`src/rtl/mc_ctrl_pkg.sv`:
```
// Shared encodings for the multi-cycle MIPS controller: opcodes, functs, states,
// ALU operations, extender selects and PC source selects.
package mc_ctrl_pkg;

  localparam logic [5:0] OP_RTYPE = 6'b000000;
  localparam logic [5:0] OP_J     = 6'b000010;
  localparam logic [5:0] OP_JAL   = 6'b000011;
  localparam logic [5:0] OP_BEQ   = 6'b000100;
  localparam logic [5:0] OP_BNE   = 6'b000101;
  localparam logic [5:0] OP_ADDI  = 6'b001000;
  localparam logic [5:0] OP_SLTI  = 6'b001010;
  localparam logic [5:0] OP_ANDI  = 6'b001100;
  localparam logic [5:0] OP_ORI   = 6'b001101;
  localparam logic [5:0] OP_LUI   = 6'b001111;
  localparam logic [5:0] OP_LW    = 6'b100011;
  localparam logic [5:0] OP_SW    = 6'b101011;

  localparam logic [5:0] FN_SLL = 6'b000000;
  localparam logic [5:0] FN_JR  = 6'b001000;
  localparam logic [5:0] FN_ADD = 6'b100000;
  localparam logic [5:0] FN_SUB = 6'b100010;
  localparam logic [5:0] FN_AND = 6'b100100;
  localparam logic [5:0] FN_OR  = 6'b100101;
  localparam logic [5:0] FN_SLT = 6'b101010;

  localparam logic [2:0] S_IF     = 3'b000;
  localparam logic [2:0] S_ID     = 3'b001;
  localparam logic [2:0] S_EXE_LS = 3'b010;
  localparam logic [2:0] S_MEM    = 3'b011;
  localparam logic [2:0] S_WB_LD  = 3'b100;
  localparam logic [2:0] S_EXE_BR = 3'b101;
  localparam logic [2:0] S_EXE_AL = 3'b110;
  localparam logic [2:0] S_WB_AL  = 3'b111;
  // Value shown on state_o while parked; the state register itself holds S_IF.
  localparam logic [2:0] S_HALT   = 3'b111;

  localparam logic [2:0] ALU_ADD = 3'b000;
  localparam logic [2:0] ALU_SUB = 3'b001;
  localparam logic [2:0] ALU_AND = 3'b010;
  localparam logic [2:0] ALU_OR  = 3'b011;
  localparam logic [2:0] ALU_SLT = 3'b100;
  localparam logic [2:0] ALU_SLL = 3'b101;

  localparam logic [1:0] EXT_UPPER = 2'b00;
  localparam logic [1:0] EXT_SIGN  = 2'b01;
  localparam logic [1:0] EXT_ZERO  = 2'b10;

  localparam logic [1:0] PC_NEXT   = 2'b00;
  localparam logic [1:0] PC_BRANCH = 2'b01;
  localparam logic [1:0] PC_JUMP   = 2'b10;
  localparam logic [1:0] PC_REG    = 2'b11;

  localparam logic [1:0] REGDST_RA = 2'b00;
  localparam logic [1:0] REGDST_RT = 2'b01;
  localparam logic [1:0] REGDST_RD = 2'b10;

  typedef struct packed {
    logic is_rtype;
    logic is_itype_alu;
    logic is_load;
    logic is_store;
    logic is_branch;
    logic is_jump;
    logic is_jal;
    logic is_jr;
    logic is_halt;
  } ctrl_class_t;

endpackage

```
`src/rtl/ctrl_decode.sv`:
```
// Combinational instruction classifier: one-hot class flags, extender select and
// the ALU operation an ALU-class instruction needs.
module ctrl_decode
  import mc_ctrl_pkg::*;
#(
  parameter logic [5:0] HALT_OP = 6'b111111
) (
  input  logic [5:0]  opcode,
  input  logic [5:0]  funct,
  output ctrl_class_t cls,
  output logic [1:0]  ext_sel,
  output logic [2:0]  alu_op
);

  always_comb begin
    cls     = '0;
    ext_sel = EXT_SIGN;
    alu_op  = ALU_ADD;
    case (opcode)
      OP_RTYPE: begin
        case (funct)
          FN_ADD: begin cls.is_rtype = 1'b1; alu_op = ALU_ADD; end
          FN_SUB: begin cls.is_rtype = 1'b1; alu_op = ALU_SUB; end
          FN_AND: begin cls.is_rtype = 1'b1; alu_op = ALU_AND; end
          FN_OR:  begin cls.is_rtype = 1'b1; alu_op = ALU_OR;  end
          FN_SLT: begin cls.is_rtype = 1'b1; alu_op = ALU_SLT; end
          FN_SLL: begin cls.is_rtype = 1'b1; alu_op = ALU_SLL; end
          FN_JR:  cls.is_jr = 1'b1;
          default: ;
        endcase
      end
      OP_ADDI: begin cls.is_itype_alu = 1'b1; alu_op = ALU_ADD; end
      OP_SLTI: begin cls.is_itype_alu = 1'b1; alu_op = ALU_SLT; end
      OP_ANDI: begin cls.is_itype_alu = 1'b1; alu_op = ALU_AND; ext_sel = EXT_ZERO; end
      OP_ORI:  begin cls.is_itype_alu = 1'b1; alu_op = ALU_OR;  ext_sel = EXT_ZERO; end
      // lui relies on rs = $0, so OR with the upper-extended immediate loads it.
      OP_LUI:  begin cls.is_itype_alu = 1'b1; alu_op = ALU_OR;  ext_sel = EXT_UPPER; end
      OP_LW:   cls.is_load = 1'b1;
      OP_SW:   cls.is_store = 1'b1;
      OP_BEQ, OP_BNE: begin cls.is_branch = 1'b1; alu_op = ALU_SUB; end
      OP_J:    cls.is_jump = 1'b1;
      OP_JAL:  cls.is_jal = 1'b1;
      default: cls.is_halt = (opcode == HALT_OP);
    endcase
  end

endmodule

```
`src/rtl/mc_control_unit.sv`:
```
// Multi-cycle MIPS main controller: Moore FSM walking IF/ID/EXE/MEM/WB and
// driving every datapath strobe from the current state and instruction fields.
module mc_control_unit
  import mc_ctrl_pkg::*;
#(
  parameter logic [5:0] HALT_OP = 6'b111111,
  parameter logic [4:0] RA_REG  = 5'd31
) (
  input  logic       clk,
  input  logic       rst_n,
  input  logic [5:0] opcode,
  input  logic [5:0] funct,
  input  logic       zero,
  output logic       PCWre,
  output logic       IRWre,
  output logic       InsMemRW,
  output logic       ExtSel1,
  output logic       ExtSel2,
  output logic       ALUSrcA,
  output logic       ALUSrcB,
  output logic [2:0] ALUOp,
  output logic [1:0] RegDst,
  output logic       RegWre,
  output logic       WrRegDSrc,
  output logic       mRD,
  output logic       mWR,
  output logic       DBDataSrc,
  output logic [1:0] PCSrc,
  output logic [2:0] state_o
);

  // RegDst=00 is hard-wired to the link register inside the register file.
  localparam logic [1:0] REGDST_LINK = (RA_REG == 5'd31) ? REGDST_RA : REGDST_RA;

  logic [2:0]  state_reg, state_next;
  logic        halt_reg, halt_next;
  ctrl_class_t cls;
  logic [1:0]  ext_sel, ext_out;
  logic [2:0]  alu_op;
  logic        is_alu, is_nop, br_taken;

  ctrl_decode #(.HALT_OP(HALT_OP)) u_decode (
    .opcode  (opcode),
    .funct   (funct),
    .cls     (cls),
    .ext_sel (ext_sel),
    .alu_op  (alu_op)
  );

  assign is_alu   = cls.is_rtype | cls.is_itype_alu;
  assign is_nop   = ~|cls;
  assign br_taken = ((opcode == OP_BEQ) & zero) | ((opcode == OP_BNE) & ~zero);
  assign state_o  = halt_reg ? S_HALT : state_reg;
  assign ExtSel1  = ext_out[1];
  assign ExtSel2  = ext_out[0];

  always_ff @(posedge clk or negedge rst_n) begin
    if (!rst_n) begin
      state_reg <= S_IF;
      halt_reg  <= 1'b0;
    end else begin
      state_reg <= state_next;
      halt_reg  <= halt_next;
    end
  end

  always_comb begin
    state_next = state_reg;
    halt_next  = halt_reg;
    if (!halt_reg) begin
      case (state_reg)
        S_IF: state_next = S_ID;
        S_ID: begin
          state_next = S_IF;
          if (cls.is_halt)                   halt_next  = 1'b1;
          else if (is_alu)                   state_next = S_EXE_AL;
          else if (cls.is_load | cls.is_store) state_next = S_EXE_LS;
          else if (cls.is_branch)            state_next = S_EXE_BR;
        end
        S_EXE_LS: state_next = S_MEM;
        S_MEM:    state_next = cls.is_load ? S_WB_LD : S_IF;
        S_EXE_AL: state_next = S_WB_AL;
        default:  state_next = S_IF;
      endcase
    end
  end

  always_comb begin
    PCWre = 1'b0; IRWre = 1'b0; InsMemRW = 1'b0; ext_out = EXT_UPPER;
    ALUSrcA = 1'b0; ALUSrcB = 1'b0; ALUOp = ALU_ADD; RegDst = REGDST_RA;
    RegWre = 1'b0; WrRegDSrc = 1'b0; mRD = 1'b0; mWR = 1'b0;
    DBDataSrc = 1'b0; PCSrc = PC_NEXT;
    if (!halt_reg) begin
      case (state_reg)
        S_IF: begin
          IRWre    = 1'b1;
          InsMemRW = 1'b1;
        end
        S_ID: begin
          ext_out = ext_sel;
          PCWre   = cls.is_jump | cls.is_jal | cls.is_jr | is_nop;
          if (cls.is_jump | cls.is_jal) PCSrc = PC_JUMP;
          if (cls.is_jr)                PCSrc = PC_REG;
          if (cls.is_jal) begin
            RegWre = 1'b1;
            RegDst = REGDST_LINK;
          end
        end
        S_EXE_AL, S_WB_AL: begin
          ext_out = ext_sel;
          ALUSrcB = cls.is_itype_alu;
          ALUSrcA = cls.is_rtype & (funct == FN_SLL);
          ALUOp   = alu_op;
          if (state_reg == S_WB_AL) begin
            PCWre     = 1'b1;
            RegWre    = 1'b1;
            RegDst    = cls.is_rtype ? REGDST_RD : REGDST_RT;
            WrRegDSrc = 1'b1;
          end
        end
        S_EXE_LS, S_MEM, S_WB_LD: begin
          // Address operands stay on the ALU until the access completes.
          ext_out = ext_sel;
          ALUSrcB = 1'b1;
          if (state_reg == S_MEM) begin
            mRD   = cls.is_load;
            mWR   = cls.is_store;
            PCWre = cls.is_store;
          end
          if (state_reg == S_WB_LD) begin
            PCWre     = 1'b1;
            RegWre    = 1'b1;
            RegDst    = REGDST_RT;
            WrRegDSrc = 1'b1;
            DBDataSrc = 1'b1;
          end
        end
        default: begin
          ext_out = ext_sel;
          ALUOp   = ALU_SUB;
          PCWre   = 1'b1;
          PCSrc   = br_taken ? PC_BRANCH : PC_NEXT;
        end
      endcase
    end
  end

endmodule

```
`config.mk`:
```
export PLATFORM = ihp-sg13g2
export DESIGN_NAME = mc_control_unit
export DESIGN_NICKNAME = d
export VERILOG_FILES = /design/src/rtl/mc_ctrl_pkg.sv /design/src/rtl/ctrl_decode.sv /design/src/rtl/mc_control_unit.sv
export SDC_FILE = /design/constraint.sdc
export NUM_CORES = 1
export LEC_CHECK = 0
export BUFFER_PORTS_ARGS = -buffer_cell sg13g2_buf_2
export CORE_AREA = 18 18 81 84
export DETAILED_ROUTE_END_ITERATION = 7
export DIE_AREA = 0 0 99 102
export GPL_TIMING_DRIVEN = 0
export PLACE_DENSITY_LB_ADDON = 0.2
export SKIP_CTS_REPAIR_TIMING = 1
export SLEW_MARGIN = 40
export SYNTH_ARGS = -nofsm -noshare
export SYNTH_HDL_FRONTEND = slang
export SYNTH_SLANG_ARGS = --single-unit
```
`constraint.sdc`:
```
create_clock -name clk -period 3.35 [get_ports clk]
set_input_delay 0.67 -clock clk [delete_from_list [all_inputs] [get_ports clk]]
set_output_delay 0.67 -clock clk [all_outputs]
set_load 0.01 [all_outputs]
```
==> run_results.csv, run 1 <==
group,metric,value,unit
synthesis,synth_top_area_share,0.140,
clocking,cts_tree,"built",
global_route,grt_start_max_net_pins,9,
final_layout,drive_gt1_frac,0.253,
final_layout,seq_area,196,sq um
synthesis,ys_ff_latch,4,
final_layout,nFillCells,277,
clocking,clock_path_buffers,2,
synthesis,syn_inst,130,
worst_setup_path,cp-start-kind,"primary input",
power,pwr-share-seq,0.276,
global_route,antenna_found_initial,0,
synthesis,netlist_top_cells_area,"dfrbpq_1, nor2_1, o21ai_1",
synthesis,synth_top_cell_by_area,"dfrbpq_1",
global_route,grt_pass1_vias,1032,
drt,ant_nets,0,
synthesis,yosysSeqAreaShare,0.140,
sta,drv_fanout,0,
power,ir_worst_vdd,1.32,mV
final_layout,area_growth_syn_to_layout,27.5,%
worst_setup_path,crit_path_cell_trace,"buf_16, buf_1, nor4_2, nand3b_1, a21oi_2, and4_1, buf_2",
clocking,clk_pin_slew,30,ps
drt,drc,0,
clocking,numCtsBuffers,3,
floorplan,dieArea,0.0101,sq mm
worst_setup_path,critPathMaxFanout,8,
worst_setup_path,rrSetupSlack,2380,ps
drt,wl_metal2,2.02,mm
final_layout,antenna_cells,0,
drt,wl_metal3,1.73,mm
power,cellLeakagePower,144,nW
clocking,root_buffer,"buf_2",
sta,min_period,2430,ps
clocking,clk_latency,140,ps
placed_design,place.gp.congestion,0.478,
power,power_frac_comb,0.641,
worst_setup_path,cp.required,2680,ps
drt,wl_per_cell,22.5,um
worst_setup_path,critPathSlowestCell,"nor4_2",
power,p_sw,0.149,mW
placed_design,dp_hpwl,3.30,mm
floorplan,coreArea,0.00401,sq mm
worst_setup_path,cp.arrival,1760,ps
sta,period_share,0.725,
placed_design,port_buffers,33,
worst_setup_path,path_class,"in2out",
sta,relSlewSlack,0.906,
floorplan,well_tap_count,0,
floorplan,io_pins,37,
flow_run,maxCapViolCount,0,
sta,worst_pin_slew,235,ps
sta,setup_violations,0,
power,internal_power,0.204,mW
final_layout,final_common_cell,"buf_2",
drt,vias,1028,
drt,wl_metal4,162,um
global_route,grt_first_pass_wirelength,6.15,mm
synthesis,syn-cell-area,0.00140,sq mm
synthesis,synthesis.nets,145,
worst_setup_path,crit_family,"simple AND/OR/NAND/NOR gates",
clocking,h-tree-depth,1,
final_layout,largest_reg_flops,3,
worst_setup_path,slowest_delay,230,ps
sta,totalNegativeSetupSlack,0,ps
sta,rsz0062_at_grt,"false",
final_layout,multi_input_area,0.00101,sq mm
floorplan,die_h,102,um
sta,finalClockSkew,3.33,ps
floorplan,start_util,0.348,
drt,drt_iter0_drc,93,
run_status,status,"complete, no violations",
synthesis,syn_avg_cell_area,10.7,sq um
floorplan,row_count,17,
global_route,grt.total_usage,0.0542,
synthesis,synth_cell_types,26,
synthesis,yosysWarnings,1,
worst_setup_path,endpoint_kind,"primary output",
drt,first_pass_iters,4,
sta,slew_violations,0,
sta,max_freq,412,MHz
final_layout,layout_common_cells,"buf_2, nor2_1, nand2_1, o21ai_1, buf_1",
sta,hold_viol,0,
floorplan,fp.dieW,99,um
power,power_density,198,mW/mm^2
drt,vias_per_cell,5.91,
worst_hold_path,hp-class,"reg2reg",
final_layout,fin_util,0.444,
power,p_sw_frac,0.422,
drt,drt_wl_total,3.92,mm
final_layout,nNetsFinal,191,
worst_setup_path,worstPathBufferInverterCount,3,
power,clockPowerShare,0.083,
global_route,grt.overflow.total,0,
clocking,clkSinkCount,4,
==> kinds of logic after synthesis <==
logic type      synth area share
flops                      0.140
compound gates             0.174
simple gates               0.535
xor+xnor                  0.0104
buf+inv                    0.140
==> through the flow <==
| step | setup slack [ps] | hold WS, ps | cell area [sq um] | power, mW | std cells |
|---|---|---|---|---|---|
| global route | 853 | 487 | 1780 | 0.382 | 174 |
| floorplan | 1320 | 366 | 1400 | 0.234 | 130 |
| global placement | 1110 | 415 | 1700 | 0.312 | 163 |
| detailed placement | 938 | 428 | 1750 | 0.324 | 171 |
| finish | 921 | 445 | 1780 | 0.353 | 174 |
| CTS | 928 | 440 | 1780 | 0.355 | 174 |
==> path summary, 6_finish.rpt <==
check,startpoint,to,cells past startpoint
min in group asynchronous,rst_n,state_reg[2],1
max,opcode[2],RegDst[1],7
max reg2reg,state_reg[0],halt_reg,5
min,state_reg[2],state_reg[1],3
min reg2reg,state_reg[2],state_reg[1],3
max in group asynchronous,rst_n,halt_reg,1
==> power groups by stage <==
| stage | Clock, mW | Combinational (mW) | Sequential (mW) |
|---|---|---|---|
| 2_1_floorplan | 0 | 0.139 | 0.0948 |
| 3_3_place_gp | 0 | 0.214 | 0.0979 |
| 3_5_place_dp | 0 | 0.226 | 0.0974 |
| 4_1_cts | 0.0294 | 0.228 | 0.0969 |
| 5_1_grt | 0.0327 | 0.252 | 0.0983 |
| 6_report | 0.0294 | 0.226 | 0.0972 |
==> synthesized netlist by cell type, drive strengths merged <==
library cell   n
a22oi          2
o21ai         12
or2            9
and2           4
nor2          19
nand2         12
nand2b         5
a21o           2
nor2b          5
a21oi          9
dfrbpq         4
and4           1
nand3b         2
nor4           5
nand4          3
buf            9
xor2           1
nor3          10
nand3          8
and3           1
inv            7
==> routing by layer <==
layer | vias up | track usage | share of wire
Metal3 | 37 | 0.0821 | 0.44
Metal2 | 449 | 0.138 | 0.52
Metal4 | 2 | 0.00235 | 0.041
Metal1 | 540 | - | -
Metal5 | - | 0 | 0.00077
==> worst reg2reg max path: cells and delay by family (launching register included) <==
kind,cells,stage delay [ps]
simple gates,3,410
flops,1,190
buf+inv,2,250
==> area by class of cell <==
cell class,count,area share
sequential,4,0.110
inverter,7,0.0214
clock buffer,3,0.0153
buffer,9,0.0886
multi-input combinational,110,0.564
timing repair buffer,41,0.201
(Power assumes the default switching activity.)
==> run 2: changes to the inputs <==
--- a/config.mk
+++ b/config.mk
@@ -5,6 +5,7 @@
 export SDC_FILE = /design/constraint.sdc
 export NUM_CORES = 1
 export LEC_CHECK = 0
+export ABC_AREA = 1
 export BUFFER_PORTS_ARGS = -buffer_cell sg13g2_buf_2
 export CORE_AREA = 18 18 81 84
 export DETAILED_ROUTE_END_ITERATION = 7
==> constraint.sdc (replaced) <==
create_clock -name clk -period 2.2 [get_ports clk]
set_input_delay 0.44 -clock clk [delete_from_list [all_inputs] [get_ports clk]]
set_output_delay 0.44 -clock clk [all_outputs]
set_load 0.01 [all_outputs]
==> run_results.csv, run 2 <==
group,metric,value,unit
drt,vias_per_cell,5.36,
sta,relSlewSlack,0.921,
power,cellLeakagePower,146,nW
clocking,root_buffer,"buf_2",
sta,hold_viol,0,
floorplan,die_h,102,um
synthesis,synth_commonest_cells,"nor2_1, inv_1, nand3_1, nand2_1, nor2_2",
global_route,grt.total_usage,0.0490,
worst_setup_path,cp-start-kind,"primary input",
power,ir_worst_vdd,0.225,mV
final_layout,fin_area,0.00167,sq mm
clocking,h-tree-depth,1,
floorplan,fp.dieW,99,um
placed_design,port_buffers,36,
floorplan,io_pins,37,
synthesis,synthesis.nets,150,
drt,drt_iter0_drc,37,
global_route,grt_first_pass_wirelength,5.68,mm
sta,hold_slack,371,ps
sta,totalNegativeSetupSlack,0,ps
synthesis,syn_avg_cell_area,9.72,sq um
worst_setup_path,crit_path_cell_trace,"buf_2, nand3_1, nor3_2, nor3_2, nand2_1, nand3_1, nand2b_1, buf_2",
final_layout,area_growth_syn_to_layout,27.5,%
synthesis,yosysWarnings,1,
worst_setup_path,critPathSlowestCell,"nand3_1",
synthesis,synth_top_area_share,0.149,
floorplan,row_count,17,
drt,drt_wl_total,3.48,mm
clocking,clk_latency,130,ps
worst_setup_path,path_class,"in2out",
worst_setup_path,endpoint_kind,"primary output",
sta,setup_violations,0,
sta,period_share,0.744,
clocking,numCtsBuffers,3,
synthesis,netlist_top_cells_area,"dfrbpq_1, nor2_1, nand3_1",
global_route,grt_start_max_net_pins,9,
placed_design,placed_cell_area,0.00165,sq mm
worst_setup_path,cp.required,1760,ps
sta,drv_fanout,0,
floorplan,start_util,0.327,
sta,finalClockSkew,0.0659,ps
final_layout,largest_reg_flops,3,
drt,wl_per_cell,19.9,um
synthesis,synth_cell_types,22,
run_status,status,"complete, no violations",
sta,max_freq,611,MHz
final_layout,drive_gt1_frac,0.360,
clocking,clock_path_buffers,2,
final_layout,nFillCells,297,
worst_setup_path,critPathMaxFanout,7,
worst_setup_path,worstPathBufferInverterCount,2,
clocking,cts_tree,"built",
clocking,clkSinkCount,4,
synthesis,yosysSeqAreaShare,0.149,
placed_design,place.gp.congestion,0.567,
final_layout,nNetsFinal,192,
power,p_total,0.163,mW
global_route,antenna_found_initial,0,
flow_run,maxCapViolCount,0,
sta,worst_pin_slew,198,ps
worst_setup_path,cp.arrival,1200,ps
worst_hold_path,hp-class,"reg2reg",
sta,slew_violations,0,
drt,drc,0,
worst_setup_path,slowest_delay,180,ps
worst_setup_path,crit_family,"simple AND/OR/NAND/NOR gates",
final_layout,final_common_cell,"buf_2",
drt,wl_metal2,1.79,mm
synthesis,synth_top_cell_by_area,"dfrbpq_1",
global_route,grt_pass1_vias,998,
final_layout,antenna_cells,0,
synthesis,syn_inst,135,
synthesis,synthFlopType,"dfrbpq_1",
clocking,clk_pin_slew,30,ps
synthesis,syn-cell-area,0.00131,sq mm
final_layout,fin_util,0.417,
sta,min_period,1640,ps
floorplan,coreArea,0.00401,sq mm
drt,wl_metal4,28,um
final_layout,layout_common_cells,"buf_2, nor2_1, inv_1",
drt,first_pass_iters,4,
power,power_density,97.4,mW/mm^2
floorplan,well_tap_count,0,
drt,vias,938,
placed_design,dp_hpwl,3.05,mm
sta,rsz0062_at_grt,"false",
drt,ant_nets,0,
drt,wl_metal3,1.65,mm
synthesis,synth_most_common_cell,"nor2_1",
synthesis,ys_ff_latch,4,
floorplan,dieArea,0.0101,sq mm
global_route,grt.overflow.total,0,
==> run 2: changes by cell type in the layout (fill, tap and decap cells not counted), sizes merged, moves of 2 or more <==
cell	delta
nand2	+10
or2	-9
nor3	-4
nor2b	-3
nand3	+10
nand3b	-2
buf	-12
inv	+18
o21ai	-5
nor2	+12
and2	-3
nor4	-4
==> run 2: cell families (layout without fill, tap and decap cells) <==
group,after synthesis,count (layout),synth area share
flip-flops,4,4,0.149
AO/OA/AOI/OAI,17,17,0.126
AND/OR/NAND/NOR,88,88,0.603
buffers and inverters,26,66,0.122
==> run 2: cell type report <==
type / count / area, sq um / share of cell area
Buffer: 1 / 7.26 / 0.00434
Clock buffer: 3 / 27.2 / 0.0163
Inverter: 25 / 152 / 0.0911
Multi-Input combinational cell: 105 / 956 / 0.572
Sequential cell: 4 / 196 / 0.117
Timing Repair Buffer: 37 / 334 / 0.200
==> run 2: per-layer routing <==
metal	global-route usage	vias up	share of wire
Metal5	0	-	0
Metal4	0	0	0.0081
Metal1	-	514	-
Metal2	0.115	416	0.52
Metal3	0.0840	8	0.48
==> run 2: power breakdown <==
part | total, mW | switching, mW | internal [mW]
clock network | 0.0427 | 0.0161 | 0.0265
registers | 0.0878 | 0 | 0.0878
logic | 0.0324 | 0.0199 | 0.0125
total | 0.163 | 0.0359 | 0.127
==> run 2: stage by stage <==
| stage | cells | worst slack [ps] |
|---|---|---|
| after floorplan | 135 | 789 |
| after global placement | 171 | 575 |
| after detailed placement | 172 | 571 |
| after CTS | 175 | 568 |
| after global routing | 175 | 467 |
| final | 175 | 563 |
==> run 2: worst paths after layout <==
| check | startpoint | end | slack (ps) | cells after the start |
|---|---|---|---|---|
| max in group asynchronous | rst_n | halt_reg | 1670 | 1 |
| min reg2reg | state_reg[2] | state_reg[2] | 370 | 2 |
| max | opcode[3] | ALUSrcB | 560 | 8 |
| min in group asynchronous | rst_n | state_reg[0] | 510 | 1 |
| max reg2reg | state_reg[2] | state_reg[2] | 1280 | 7 |
| min | state_reg[2] | state_reg[2] | 370 | 2 |
==> run 2: worst min-delay path, delay by kind of cell (launching register included) <==
family          cells  cell delay (ps)
compound gates      1               30
simple gates        1               80
flops               1              220
